## config.mk

```make
export PLATFORM = ihp-sg13g2
export DESIGN_NAME = sample_rate_gen_flat
export DESIGN_NICKNAME = d
export VERILOG_FILES = /design/src/rtl/audio_pkg.sv /design/src/rtl/sample_rate_gen_if.sv /design/src/rtl/period_counter.sv /design/src/rtl/sample_rate_gen.sv /design/src/flat_wrapper.sv
export SDC_FILE = /design/constraint.sdc
export NUM_CORES = 1
export LEC_CHECK = 0
export BUFFER_PORTS_ARGS = -buffer_cell sg13g2_buf_2
export CORE_MARGIN = 24
export CORE_UTILIZATION = 50
export CTS_BUF_LIST = sg13g2_buf_4 sg13g2_buf_8 sg13g2_buf_16
export CTS_CLUSTER_SIZE = 8
export DETAILED_ROUTE_END_ITERATION = 6
export PLACE_DENSITY = 0.7
export SETUP_SLACK_MARGIN = 0.2
export SYNTH_ARGS = -nofsm -noshare
export SYNTH_HDL_FRONTEND = slang
export SYNTH_HIERARCHICAL = 1
export SYNTH_SLANG_ARGS = --single-unit
```

## constraint.sdc

```tcl
create_clock -name clk -period 2.27 [get_ports clk]
set_input_delay 0.681 -clock clk [delete_from_list [all_inputs] [get_ports clk]]
set_output_delay 0.681 -clock clk [all_outputs]
set_load 0.02 [all_outputs]
```

## src/rtl/audio_pkg.sv

```systemverilog
// Shared audio-path definitions: period limits, default playback speed,
// handshake state encoding and the period clamp helper.
package audio_pkg;

   localparam logic [31:0] DEFAULT_MIN_COUNT = 32'd16;
   localparam logic [31:0] DEFAULT_MAX_COUNT = 32'd65535;
   localparam logic [31:0] DEFAULT_SPEED     = 32'd2274;

   typedef enum logic {
      IDLE = 1'b0,
      REQ  = 1'b1
   } req_state_t;

   // Upstream wraps (to 0 or to huge values) land on the nearest legal period.
   function automatic logic [31:0] clamp_period(input logic [31:0] x,
                                                input logic [31:0] lo,
                                                input logic [31:0] hi);
      logic [31:0] y;
      y = x;
      if (x < lo)
         y = lo;
      else if (x > hi)
         y = hi;
      return y;
   endfunction

endpackage

```

## src/rtl/sample_rate_gen_if.sv

```systemverilog
// Sample request/acknowledge handshake between the rate generator and the
// flash-read/audio consumer.
interface sample_rate_gen_if;
   logic sample_req;
   logic sample_ack;

   modport master (output sample_req, input sample_ack);
   modport slave  (input sample_req, output sample_ack);
endinterface

```

## src/rtl/period_counter.sv

```systemverilog
// Period counter: clamps the requested period, holds the period in force and
// raises a combinational tick on the last cycle of each period.
module period_counter
   import audio_pkg::*;
#(
   parameter logic [31:0] MIN_COUNT = DEFAULT_MIN_COUNT,
   parameter logic [31:0] MAX_COUNT = DEFAULT_MAX_COUNT
) (
   input  logic        clk,
   input  logic        reset,
   input  logic        enable,
   input  logic [31:0] count_to,
   output logic [31:0] limit,
   output logic        tick
);

   logic [31:0] r_cnt;
   logic [31:0] r_limit;
   logic [31:0] w_clamped;
   logic        w_tick;

   assign w_clamped = clamp_period(count_to, MIN_COUNT, MAX_COUNT);
   assign w_tick    = enable && (r_cnt == (r_limit - 32'd1));

   // The new period is only taken at the wrap, so mid-period edits never
   // shorten or stretch the period already running.
   always_ff @(posedge clk) begin
      if (reset) begin
         r_cnt   <= 32'd0;
         r_limit <= w_clamped;
      end else if (w_tick) begin
         r_cnt   <= 32'd0;
         r_limit <= w_clamped;
      end else if (enable) begin
         r_cnt   <= r_cnt + 32'd1;
      end
   end

   assign limit = r_limit;
   assign tick  = w_tick;

endmodule

```

## src/rtl/sample_rate_gen.sv

```systemverilog
// Audio sample-rate strobe generator: divides clk into sample requests
// delivered over a req/ack handshake, flagging requests lost to a slow consumer.
module sample_rate_gen
   import audio_pkg::*;
#(
   parameter logic [31:0] MIN_COUNT = DEFAULT_MIN_COUNT,
   parameter logic [31:0] MAX_COUNT = DEFAULT_MAX_COUNT
) (
   input  logic                      clk,
   input  logic                      reset,
   input  logic                      enable,
   input  logic [31:0]               count_to,
   input  logic                      overrun_clr,
   sample_rate_gen_if.master         hs,
   output logic                      overrun,
   output logic [31:0]               limit
);

   logic       w_tick;
   req_state_t r_state;
   req_state_t w_state_next;
   logic       w_overrun_set;
   logic       r_overrun;

   period_counter #(
      .MIN_COUNT(MIN_COUNT),
      .MAX_COUNT(MAX_COUNT)
   ) u_period_counter (
      .clk      (clk),
      .reset    (reset),
      .enable   (enable),
      .count_to (count_to),
      .limit    (limit),
      .tick     (w_tick)
   );

   always_ff @(posedge clk) begin
      if (reset) begin
         r_state   <= IDLE;
         r_overrun <= 1'b0;
      end else begin
         r_state <= w_state_next;
         if (w_overrun_set)
            r_overrun <= 1'b1;
         else if (overrun_clr)
            r_overrun <= 1'b0;
      end
   end

   // A tick while still pending re-arms the request; it is only an overrun
   // if the consumer did not take the old sample in that same cycle.
   always_comb begin
      w_state_next  = r_state;
      w_overrun_set = 1'b0;
      case (r_state)
         IDLE: begin
            if (w_tick)
               w_state_next = REQ;
         end
         REQ: begin
            if (w_tick) begin
               w_state_next  = REQ;
               w_overrun_set = !hs.sample_ack;
            end else if (hs.sample_ack) begin
               w_state_next = IDLE;
            end
         end
         default: w_state_next = IDLE;
      endcase
   end

   assign hs.sample_req = (r_state == REQ);
   assign overrun       = r_overrun;

endmodule

```

## src/flat_wrapper.sv

```systemverilog
// flat-port wrapper written by rule: the top's interface ports become plain ports
module sample_rate_gen_flat import audio_pkg::*;
#(
   parameter logic [31:0] MIN_COUNT = DEFAULT_MIN_COUNT,
   parameter logic [31:0] MAX_COUNT = DEFAULT_MAX_COUNT
)
  (clk, reset, enable, count_to, overrun_clr, overrun, limit, hs_sample_req, hs_sample_ack);
  sample_rate_gen_if hs_i ();
  input  logic clk;
  input  logic reset;
  input  logic enable;
  input  logic [31:0] count_to;
  input  logic overrun_clr;
  output logic overrun;
  output logic [31:0] limit;
  output wire logic [$bits(hs_i.sample_req)-1:0] hs_sample_req;
  input wire logic [$bits(hs_i.sample_ack)-1:0] hs_sample_ack;
  assign hs_sample_req = hs_i.sample_req;
  assign hs_i.sample_ack = hs_sample_ack;
  sample_rate_gen #(.MIN_COUNT(MIN_COUNT), .MAX_COUNT(MAX_COUNT)) u_core (.clk(clk), .reset(reset), .enable(enable), .count_to(count_to), .overrun_clr(overrun_clr), .hs(hs_i), .overrun(overrun), .limit(limit));
endmodule
```

==> results of run 1 <==
## metrics by stage
step | util (%) | instances | hold slack (ns) | setup slack (ns) | area (µm²)
finish | 65.4 | 665 | 0.296 | 0.273 | 9950
floorplan | - | 547 | 0.305 | 0.215 | 8410
CTS | 64.4 | 653 | 0.299 | 0.206 | 9800
global placement | 58.5 | 616 | 0.289 | 0.103 | 8900
global route | 65.4 | 665 | 0.318 | 0.154 | 9950
detailed placement | 58.5 | 616 | 0.288 | 0.0627 | 8900
## repair_timing
action / 4_1_cts / 5_1_grt
pin swaps: 3 / 16
gates resized for setup: 8 / 12
setup endpoints to repair: 47 / 60
setup buffers: 6 / 12
hold buffers: 0 / 0
## metal layers
layer	wire [µm]	global-route usage [%]	vias up
Metal2	8040	16.8	1634
Metal5	0	0	-
Metal3	6810	11.0	94
Metal4	544	0.218	0
Metal1	-	-	2004
## registers in the layout (all words and copies together), names as in the netlist
signal / count
u_core/u_period_counter/limit: 32
u_core/u_period_counter/r_cnt: 32
u_core/hs.sample_req: 1
u_core/overrun: 1
## placed cells by master, fill, tap and decap left out, types with 7 or more instances in the layout
cell,netlist,layout
inv_1,14,28
tiehi,2,66
nor4_1,20,17
and2_1,20,20
or3_1,10,9
a21o_1,8,8
o21ai_1,7,7
and4_1,7,7
a21oi_1,10,10
xor2_1,27,27
nor4_2,7,10
buf_16,2,16
dfrbpq_1,66,62
mux2_1,29,29
xnor2_1,33,33
nand3_1,19,19
nand2_1,21,21
nand3b_1,11,11
nand2b_1,12,11
buf_1,20,40
nor3_1,9,8
nor2_1,50,50
buf_2,7,78
or2_1,17,17
nand4_1,18,18
## layout make-up
type | instances | area, µm²
clock buffers | 17 | 740
clock inverters | 14 | 76.2
fillers | 768 | 5260
inverters | 14 | 76.2
multi-input cells | 363 | 4210
flip-flops and latches | 66 | 3240
tie cells | 66 | 479
repair buffers | 125 | 1140
## power groups by stage
stage,Sequential (µW),Combinational (µW),Clock (µW)
3_3_place_gp,1550,67.8,0
6_report,1540,75.6,1520
2_1_floorplan,1550,47.3,0
3_5_place_dp,1550,69.7,0
5_1_grt,1540,83.1,1610
4_1_cts,1540,71.0,1560
## final timing paths
path                                             to  slack (ns)
hold reg to reg                      u_core/overrun        0.30
setup reg to reg  u_core/u_period_counter/limit[11]        0.27
hold / removal                       u_core/overrun        0.30
setup / recovery  u_core/u_period_counter/limit[11]        0.27
## worst register-to-register path: cells and delay by family, from the launching register on
kind                   cells  stage delay [ns]
buffers and inverters      2             0.25
AND/OR/NAND/NOR            4             0.83
flip-flops                 1             0.19
multiplexers               2             0.32
AO/OA/AOI/OAI              2             0.28
## logic make-up after synthesis
family | synth area share, %
DFF | 40.7
muxes | 6.62
xor gates and xnor gates | 11.0
and+or+nand+nor | 30.4
AOI/OAI and AO/OA | 4.36
other | 0.183
buffers and inverters | 6.83
==> impl_metrics.env, run 1 <==
export IMPL_clock_fmax_mhz=501
export IMPL_reg2reg_depth=10
export IMPL_crit_family="simple AND/OR/NAND/NOR gates"
export IMPL_syn_area_mm2=0.00795
export IMPL_nNetsFinal=690
export IMPL_cp_max_fo=8
export IMPL_grt_ovfl_total=0
export IMPL_pwr_share_seq_pct=49.1
export IMPL_fanout_violations=1
export IMPL_ys_ff_latch=66
export IMPL_worst_slew_pin_slew_ns=0.324
export IMPL_std_cell_rows=32
export IMPL_crit_chain="or4_1 > or3_2 > buf_4 > or4_1 > mux2_1 > a22oi_1 > and3_2 > a21o_2 > buf_4 > mux2_1"
export IMPL_avgSynthCellArea_um2=16.5
export IMPL_end_kind="flop"
export IMPL_drt_iter0_drc=162
export IMPL_netlist_top_cells_count="dfrbpq_1, nor2_1, xnor2_1, mux2_1, xor2_1"
export IMPL_num_io_pins=71
export IMPL_yosysWarnings=5
export IMPL_critPathSlowestCell="or4_1"
export IMPL_yosys_area_top_type_share_pct=40.7
export IMPL_max_stage_delay_ns=0.23
export IMPL_fp_dieArea_mm2=0.0303
export IMPL_tns_ns=0
export IMPL_clkTransAtPathRegs_ns=0.03
export IMPL_fin_total_pwr_uw=3140
export IMPL_synthFlopType="dfrbpq_1"
export IMPL_timing_rr_start="u_core/u_period_counter/limit[2]"
export IMPL_portBuffers=70
export IMPL_min_period_ns=2.00
export IMPL_firstDrtPassIters=4
export IMPL_path_class="flop to flop"
export IMPL_antenna_found_initial=0
export IMPL_post_dp_hpwl_um=12000
export IMPL_synth_area_leaders="dfrbpq_1, mux2_1, xnor2_1"
export IMPL_critPathLaunchType="flop"
export IMPL_layout_drive_gt1_share_pct=19.1
export IMPL_routed_via_density=5.61
export IMPL_start_util_pct=52.3
export IMPL_status="finished with violations"
export IMPL_worstHoldPathCells=2
export IMPL_hp_class="flop to flop"
export IMPL_grt_total_usage_pct=6.83
export IMPL_syn2layout_area_growth_pct=25.2
export IMPL_n_antenna_cell=0
export IMPL_grt_pass1_wl_um=24200
export IMPL_cts_tree="built"
export IMPL_drv_cap=0
export IMPL_arrival_ns=2.33
export IMPL_setup_viol=0
export IMPL_worstPathRequired_ns=2.60
export IMPL_clockBufferDepth=2
export IMPL_p_switching_uw=469
export IMPL_cts_root_buffer="buf_4"
export IMPL_clock_skew_ns=0.00835
export IMPL_core_area_mm2=0.0152
export IMPL_p_comb_share_pct=2.4
export IMPL_swShare_pct=15.0
export IMPL_wl_per_cell_um=23.1
export IMPL_dieWidth_um=174
export IMPL_yosysTopAreaCell="dfrbpq_1"
export IMPL_grt_max_degree=17
export IMPL_ctsHtreeMaxLevel=4
export IMPL_cts_buffers=17
export IMPL_yosysUniqueCellTypes=36
export IMPL_crit_start="u_core/u_period_counter/limit[2]"
export IMPL_drv_slew=0
export IMPL_path_buf_inv=2
export IMPL_yosysMostFrequentCell="dfrbpq_1"
export IMPL_ir_worst_vdd_mv=6.88
export IMPL_yosysSeqAreaShare_pct=40.7
export IMPL_powerDensity_mw_per_mm2=315
export IMPL_violations="max-fanout violations"
export IMPL_drtAntennaViolNets=0
export IMPL_num_vias=3732
export IMPL_grt_pass1_vias=3767
export IMPL_leakagePower_uw=0.387
export IMPL_grt_setup_unrepaired="true"
export IMPL_cts_num_sinks=66
export IMPL_slew_headroom_pct=87.1
export IMPL_worstSkewPairLatency_ns=0.45
export IMPL_intPower_uw=2670
export IMPL_tap_cells=0
export IMPL_wl_um=15400
export IMPL_hp_start="u_core/overrun"
export IMPL_syn_inst=483
export IMPL_crit_cells=10
export IMPL_hold_viol=0
export IMPL_drc_errors=0
export IMPL_clock_power_share_pct=48.5
export IMPL_die_h_um=174
export IMPL_finalWeightedCongestion=0.578
export IMPL_final_period_utilization_pct=88.0
No activity file was read; power rests on OpenSTA's default activity.
==> inputs of run 2 (changes only) <==
MAX_ROUTING_LAYER = Metal4   (was default)
==> impl_metrics.env, run 2 (synthesis results as in run 1) <==
export IMPL_leakagePower_uw=0.387
export IMPL_status="finished with violations"
export IMPL_clock_skew_ns=0.00472
export IMPL_dpl_cell_count=616
export IMPL_routed_top_layer="Metal4"
export IMPL_worst_slew_pin_slew_ns=0.323
export IMPL_tns_ns=0
export IMPL_worstPathRequired_ns=2.60
export IMPL_drtAntennaViolNets=0
export IMPL_num_vias=3734
export IMPL_clock_fmax_mhz=505
export IMPL_mostFrequentLayoutCell="buf_2"
export IMPL_mostFrequentLayoutCells="buf_2, tiehi, dfrbpq_1"
export IMPL_stdcell_count=665
export IMPL_cp_max_fo=8
export IMPL_hp_class="flop to flop"
export IMPL_fin_total_pwr_uw=3140
export IMPL_grt_total_usage_pct=9.47
export IMPL_cts_buffers=17
export IMPL_routed_via_density=5.62
export IMPL_n_fill_cell=760
export IMPL_cts_num_sinks=66
export IMPL_nNetsFinal=690
export IMPL_layout_drive_gt1_share_pct=19.2
export IMPL_tap_cells=0
export IMPL_grt_max_degree=17
export IMPL_arrival_ns=2.31
export IMPL_cts_root_buffer="buf_4"
export IMPL_ir_worst_vdd_mv=6.88
export IMPL_firstDrtPassIters=4
export IMPL_clockBufferDepth=2
export IMPL_route_metal4_wl_um=548
export IMPL_num_io_pins=71
export IMPL_drt_iter0_drc=135
export IMPL_grt_pass1_wl_um=24300
export IMPL_cts_tree="built"
export IMPL_grt_ovfl_total=0
export IMPL_drv_slew=0
export IMPL_grt_pass1_vias=3780
export IMPL_start_util_pct=52.3
export IMPL_antenna_found_initial=0
export IMPL_critPathSlowestCell="or4_1"
export IMPL_wl_um=15300
export IMPL_slew_headroom_pct=87.1
export IMPL_critPathLaunchType="flop"
export IMPL_end_kind="flop"
export IMPL_clkTransAtPathRegs_ns=0.03
export IMPL_grt_setup_unrepaired="false"
export IMPL_fp_dieArea_mm2=0.0303
export IMPL_min_period_ns=1.98
export IMPL_fanout_violations=1
export IMPL_syn2layout_area_growth_pct=25.7
export IMPL_max_stage_delay_ns=0.23
export IMPL_drc_errors=0
export IMPL_n_antenna_cell=0
export IMPL_drv_cap=0
export IMPL_ctsHtreeMaxLevel=4
export IMPL_wl_per_cell_um=23.1
export IMPL_std_cell_rows=32
export IMPL_route_metal3_wl_um=6770
export IMPL_path_class="flop to flop"
export IMPL_final_period_utilization_pct=87.3
export IMPL_finalWeightedCongestion=0.722
export IMPL_portBuffers=70
export IMPL_dieWidth_um=174
export IMPL_setup_viol=0
export IMPL_post_dp_hpwl_um=12000
export IMPL_core_area_mm2=0.0152
export IMPL_worstSkewPairLatency_ns=0.45
export IMPL_crit_chain="or4_1 > or3_2 > buf_4 > or4_1 > mux2_1 > a22oi_1 > and3_2 > a21o_2 > buf_8 > mux2_1"
export IMPL_wirelength_metal2_um=8030
export IMPL_powerDensity_mw_per_mm2=314
export IMPL_violations="max-fanout violations"
export IMPL_hold_buffers=0
export IMPL_die_h_um=174
export IMPL_hold_viol=0
==> run 2: worst max-delay path: cells and delay by family (launching register included) <==
| family | cells | cell delay [ns] |
|---|---|---|
| flops | 1 | 0.19 |
| simple gates | 4 | 0.84 |
| compound gates | 2 | 0.29 |
| buf+inv | 2 | 0.22 |
| mux | 2 | 0.31 |
==> run 2: cell type report <==
class	instances	area [µm²]	share of cell area, %
Sequential cell	66	3240	32.4
Inverter	14	76.2	0.763
Timing Repair Buffer	125	1180	11.8
Tie cell	66	479	4.79
Clock buffer	17	740	7.41
Clock inverter	14	76.2	0.763
Multi-Input combinational cell	363	4210	42.1
==> run 2: worst paths after layout <==
check | slack, ns | endpoint | startpoint | cells past startpoint
setup / recovery | 0.29 | u_core/u_period_counter/limit[7] | u_core/u_period_counter/limit[2] | 10
hold / removal | 0.30 | u_core/overrun | u_core/overrun | 2
setup reg to reg | 0.29 | u_core/u_period_counter/limit[7] | u_core/u_period_counter/limit[2] | 10
hold reg to reg | 0.30 | u_core/overrun | u_core/overrun | 2
==> run 2: timing repair <==
item | 4_1_cts | 5_1_grt
setup buffers | 6 | 12
endpoints found under the setup margin | 47 | 60
hold endpoints to repair | 0 | 0
resized for setup | 8 | 16
pin swaps | 3 | 16
==> run 2: report_power, final <==
group	internal, µW	switching, µW
Combinational	40.6	37.6
Clock	1090	429
Sequential	1540	3.12
==> run 2: per-layer routing <==
layer | vias up | track usage (%)
Metal5 | - | -
Metal2 | 1631 | 16.8
Metal1 | 2004 | -
Metal4 | 0 | 0.218
Metal3 | 99 | 11.0
==> run 2: per-stage QoR <==
stage,setup slack [ns],util (%),cell area [µm²],hold slack (ns)
finish,0.289,65.7,9990,0.295
global route,0.179,65.7,9990,0.318
CTS,0.206,64.4,9800,0.299
detailed placement,0.0627,58.5,8900,0.288
global placement,0.103,58.5,8900,0.289
floorplan,0.215,-,8410,0.305
==> inputs of run 3 (changes only) <==
SYNTH_HIERARCHICAL = default   (was 1)
==> impl_metrics.env, run 3 <==
export IMPL_yosysTopAreaCell="dfrbpq_1"
export IMPL_powerDensity_mw_per_mm2=321
export IMPL_syn_area_mm2=0.00755
export IMPL_p_switching_uw=474
export IMPL_placed_area_mm2=0.00850
export IMPL_ys_ff_latch=66
export IMPL_pre_cts_slack_ns=0.0496
export IMPL_path_class="flop to flop"
export IMPL_swShare_pct=15.0
export IMPL_wl_per_cell_um=23.3
export IMPL_mostFrequentLayoutCells="buf_2, tiehi, dfrbpq_1"
export IMPL_ctsHtreeMaxLevel=4
export IMPL_drv_cap=0
export IMPL_yosys_area_top_type_share_pct=42.8
export IMPL_path_common_cell="buf_8"
export IMPL_max_stage_delay_ns=0.20
export IMPL_drt_iter0_drc=185
export IMPL_synthFlopType="dfrbpq_1"
export IMPL_syn_inst=437
export IMPL_setup_ws_ns=0.302
export IMPL_synth_area_leaders="dfrbpq_1, xnor2_1, mux2_1"
export IMPL_netlist_top_cells_count="dfrbpq_1, and2_1, xnor2_1, xor2_1, mux2_1"
export IMPL_num_io_pins=71
export IMPL_portBuffers=70
export IMPL_critPathSlowestCell="dfrbpq_2"
export IMPL_violations="max-fanout violations"
export IMPL_hold_buffers=0
export IMPL_ir_worst_vdd_mv=5.43
export IMPL_wl_um=14800
export IMPL_routed_via_density=5.44
export IMPL_p_comb_share_pct=2.8
export IMPL_yosysUniqueCellTypes=34
export IMPL_whs_ns=0.303
export IMPL_yosysSeqAreaShare_pct=42.8
export IMPL_critPathLaunchType="flop"
export IMPL_final_period_utilization_pct=86.7
export IMPL_fp_dieArea_mm2=0.0292
export IMPL_drc_errors=0
export IMPL_hold_viol=0
export IMPL_hp_class="flop to flop"
export IMPL_stdcell_count=633
export IMPL_yosysWarnings=1
export IMPL_tns_ns=0
export IMPL_pwr_share_seq_pct=48.8
export IMPL_cts_tree="built"
export IMPL_cp_max_fo=8
export IMPL_crit_chain="nor4_2 > nand4_1 > buf_2 > buf_8 > buf_1 > nor3_1 > xnor2_1 > nor4_2 > nor2b_2 > a21oi_2 > buf_8 > buf_8 > buf_8 > and2_1"
export IMPL_grt_pass1_wl_um=22900
export IMPL_cts_root_buffer="buf_4"
export IMPL_grt_ovfl_total=0
export IMPL_firstDrtPassIters=4
export IMPL_fin_area_mm2=0.00985
export IMPL_drtAntennaViolNets=0
export IMPL_avgSynthCellArea_um2=17.3
export IMPL_clock_skew_ns=0.00349
export IMPL_antenna_found_initial=0
export IMPL_intPower_uw=2680
export IMPL_setup_viol=0
export IMPL_grt_max_degree=17
export IMPL_dpl_cell_count=576
export IMPL_grt_total_usage_pct=9.67
export IMPL_grt_setup_unrepaired="true"
export IMPL_cts_num_sinks=66
export IMPL_nNetsFinal=658
export IMPL_num_vias=3442
export IMPL_worstSkewPairLatency_ns=0.46
export IMPL_dieWidth_um=171
export IMPL_mostFrequentLayoutCell="buf_2"
export IMPL_n_antenna_cell=0
export IMPL_syn2layout_area_growth_pct=30.4
export IMPL_die_h_um=171
export IMPL_fanout_violations=1
export IMPL_hp_start="u_core.u_period_counter.limit[31]"
export IMPL_min_period_ns=1.97
export IMPL_layout_drive_gt1_share_pct=20.7
export IMPL_clockBufferDepth=2
export IMPL_slew_headroom_pct=86.8
export IMPL_arrival_ns=2.31
export IMPL_crit_start="u_core.u_period_counter.limit[7]"
export IMPL_clkTransAtPathRegs_ns=0.03
export IMPL_tap_cells=0
export IMPL_finalWeightedCongestion=0.586
export IMPL_clock_fmax_mhz=508
export IMPL_std_cell_rows=31
export IMPL_yosysMostFrequentCell="dfrbpq_1"
export IMPL_grt_pass1_vias=3489
export IMPL_worst_slew_pin_slew_ns=0.330
export IMPL_status="finished with violations"
export IMPL_timing_rr_start="u_core.u_period_counter.limit[7]"
export IMPL_end_kind="flop"
export IMPL_drv_slew=0
export IMPL_cts_buffers=17
export IMPL_start_util_pct=52.4
export IMPL_worstPathRequired_ns=2.62
export IMPL_post_dp_hpwl_um=11400
export IMPL_leakagePower_uw=0.353
export IMPL_core_area_mm2=0.0144
export IMPL_clock_power_share_pct=48.4
run 3: cell count changes in the layout (fill, tap and decap cells not counted), sizes merged, moves of 4 or more:
cell	delta
and2	+26
inv	-4
or3	-4
nand2b	-6
buf	+10
nor2	-37
nand4	-7
nor2b	+8
nand2	-8
run 3: area by class of cell:
type                    instances  area, µm²
flip-flops and latches         66       3250
inverters                      10       54.4
tie cells                      66        479
fillers                       688       4550
multi-input cells             325       3910
clock inverters                14       76.2
clock buffers                  17        740
repair buffers                135       1340
run 3: power groups by stage:
stage	Clock, µW	Combinational (µW)	Sequential, µW
6_report	1530	88.6	1540
5_1_grt	1610	96.2	1540
4_1_cts	1560	68.8	1540
3_5_place_dp	0	66.1	1550
3_3_place_gp	0	64.6	1550
2_1_floorplan	0	45.1	1550
run 3: logic make-up after synthesis:
logic type,after synthesis,synth area share [%]
AND/OR/NAND/NOR,213,28.8
flip-flops,66,42.8
other,1,0.0961
AO/OA/AOI/OAI,26,3.68
multiplexers,26,6.25
buffers and inverters,45,6.80
XOR/XNOR,60,11.5
run 3: final timing paths:
kind	depth (start not counted)	to	slack, ns
max reg2reg	14	u_core.u_period_counter.limit[20]	0.30
min	1	u_core.u_period_counter.limit[31]	0.30
min reg2reg	1	u_core.u_period_counter.limit[31]	0.30
max	14	u_core.u_period_counter.limit[20]	0.30
run 3: through the flow:
| stage | power, µW | util [%] |
|---|---|---|
| detailed placement | 1620 | 59.0 |
| global placement | 1620 | 59.0 |
| CTS | 3160 | 65.1 |
| global route | 3250 | 68.4 |
| floorplan | 1600 | - |
| finish | 3160 | 68.4 |
run 3: routing by layer:
| metal | up-vias | wire length [µm] | global-route usage [%] |
|---|---|---|---|
| Metal2 | 1491 | 8350 | 18.4 |
| Metal1 | 1883 | - | - |
| Metal3 | 68 | 5890 | 10.4 |
| Metal4 | 0 | 515 | 0.0309 |
| Metal5 | - | 0 | - |
run 3: what timing repair did:
action                     4_1_cts  5_1_grt
setup endpoints to repair       55       63
resized for setup                9       41
pin swaps                        7       12
setup buffers                    4       22
run 3: worst max-delay path, delay by kind of cell (launching register included):
family | cells | cell delay (ns)
simple gates | 6 | 0.87
buf+inv | 6 | 0.57
flops | 1 | 0.20
xor+xnor | 1 | 0.12
compound gates | 1 | 0.11
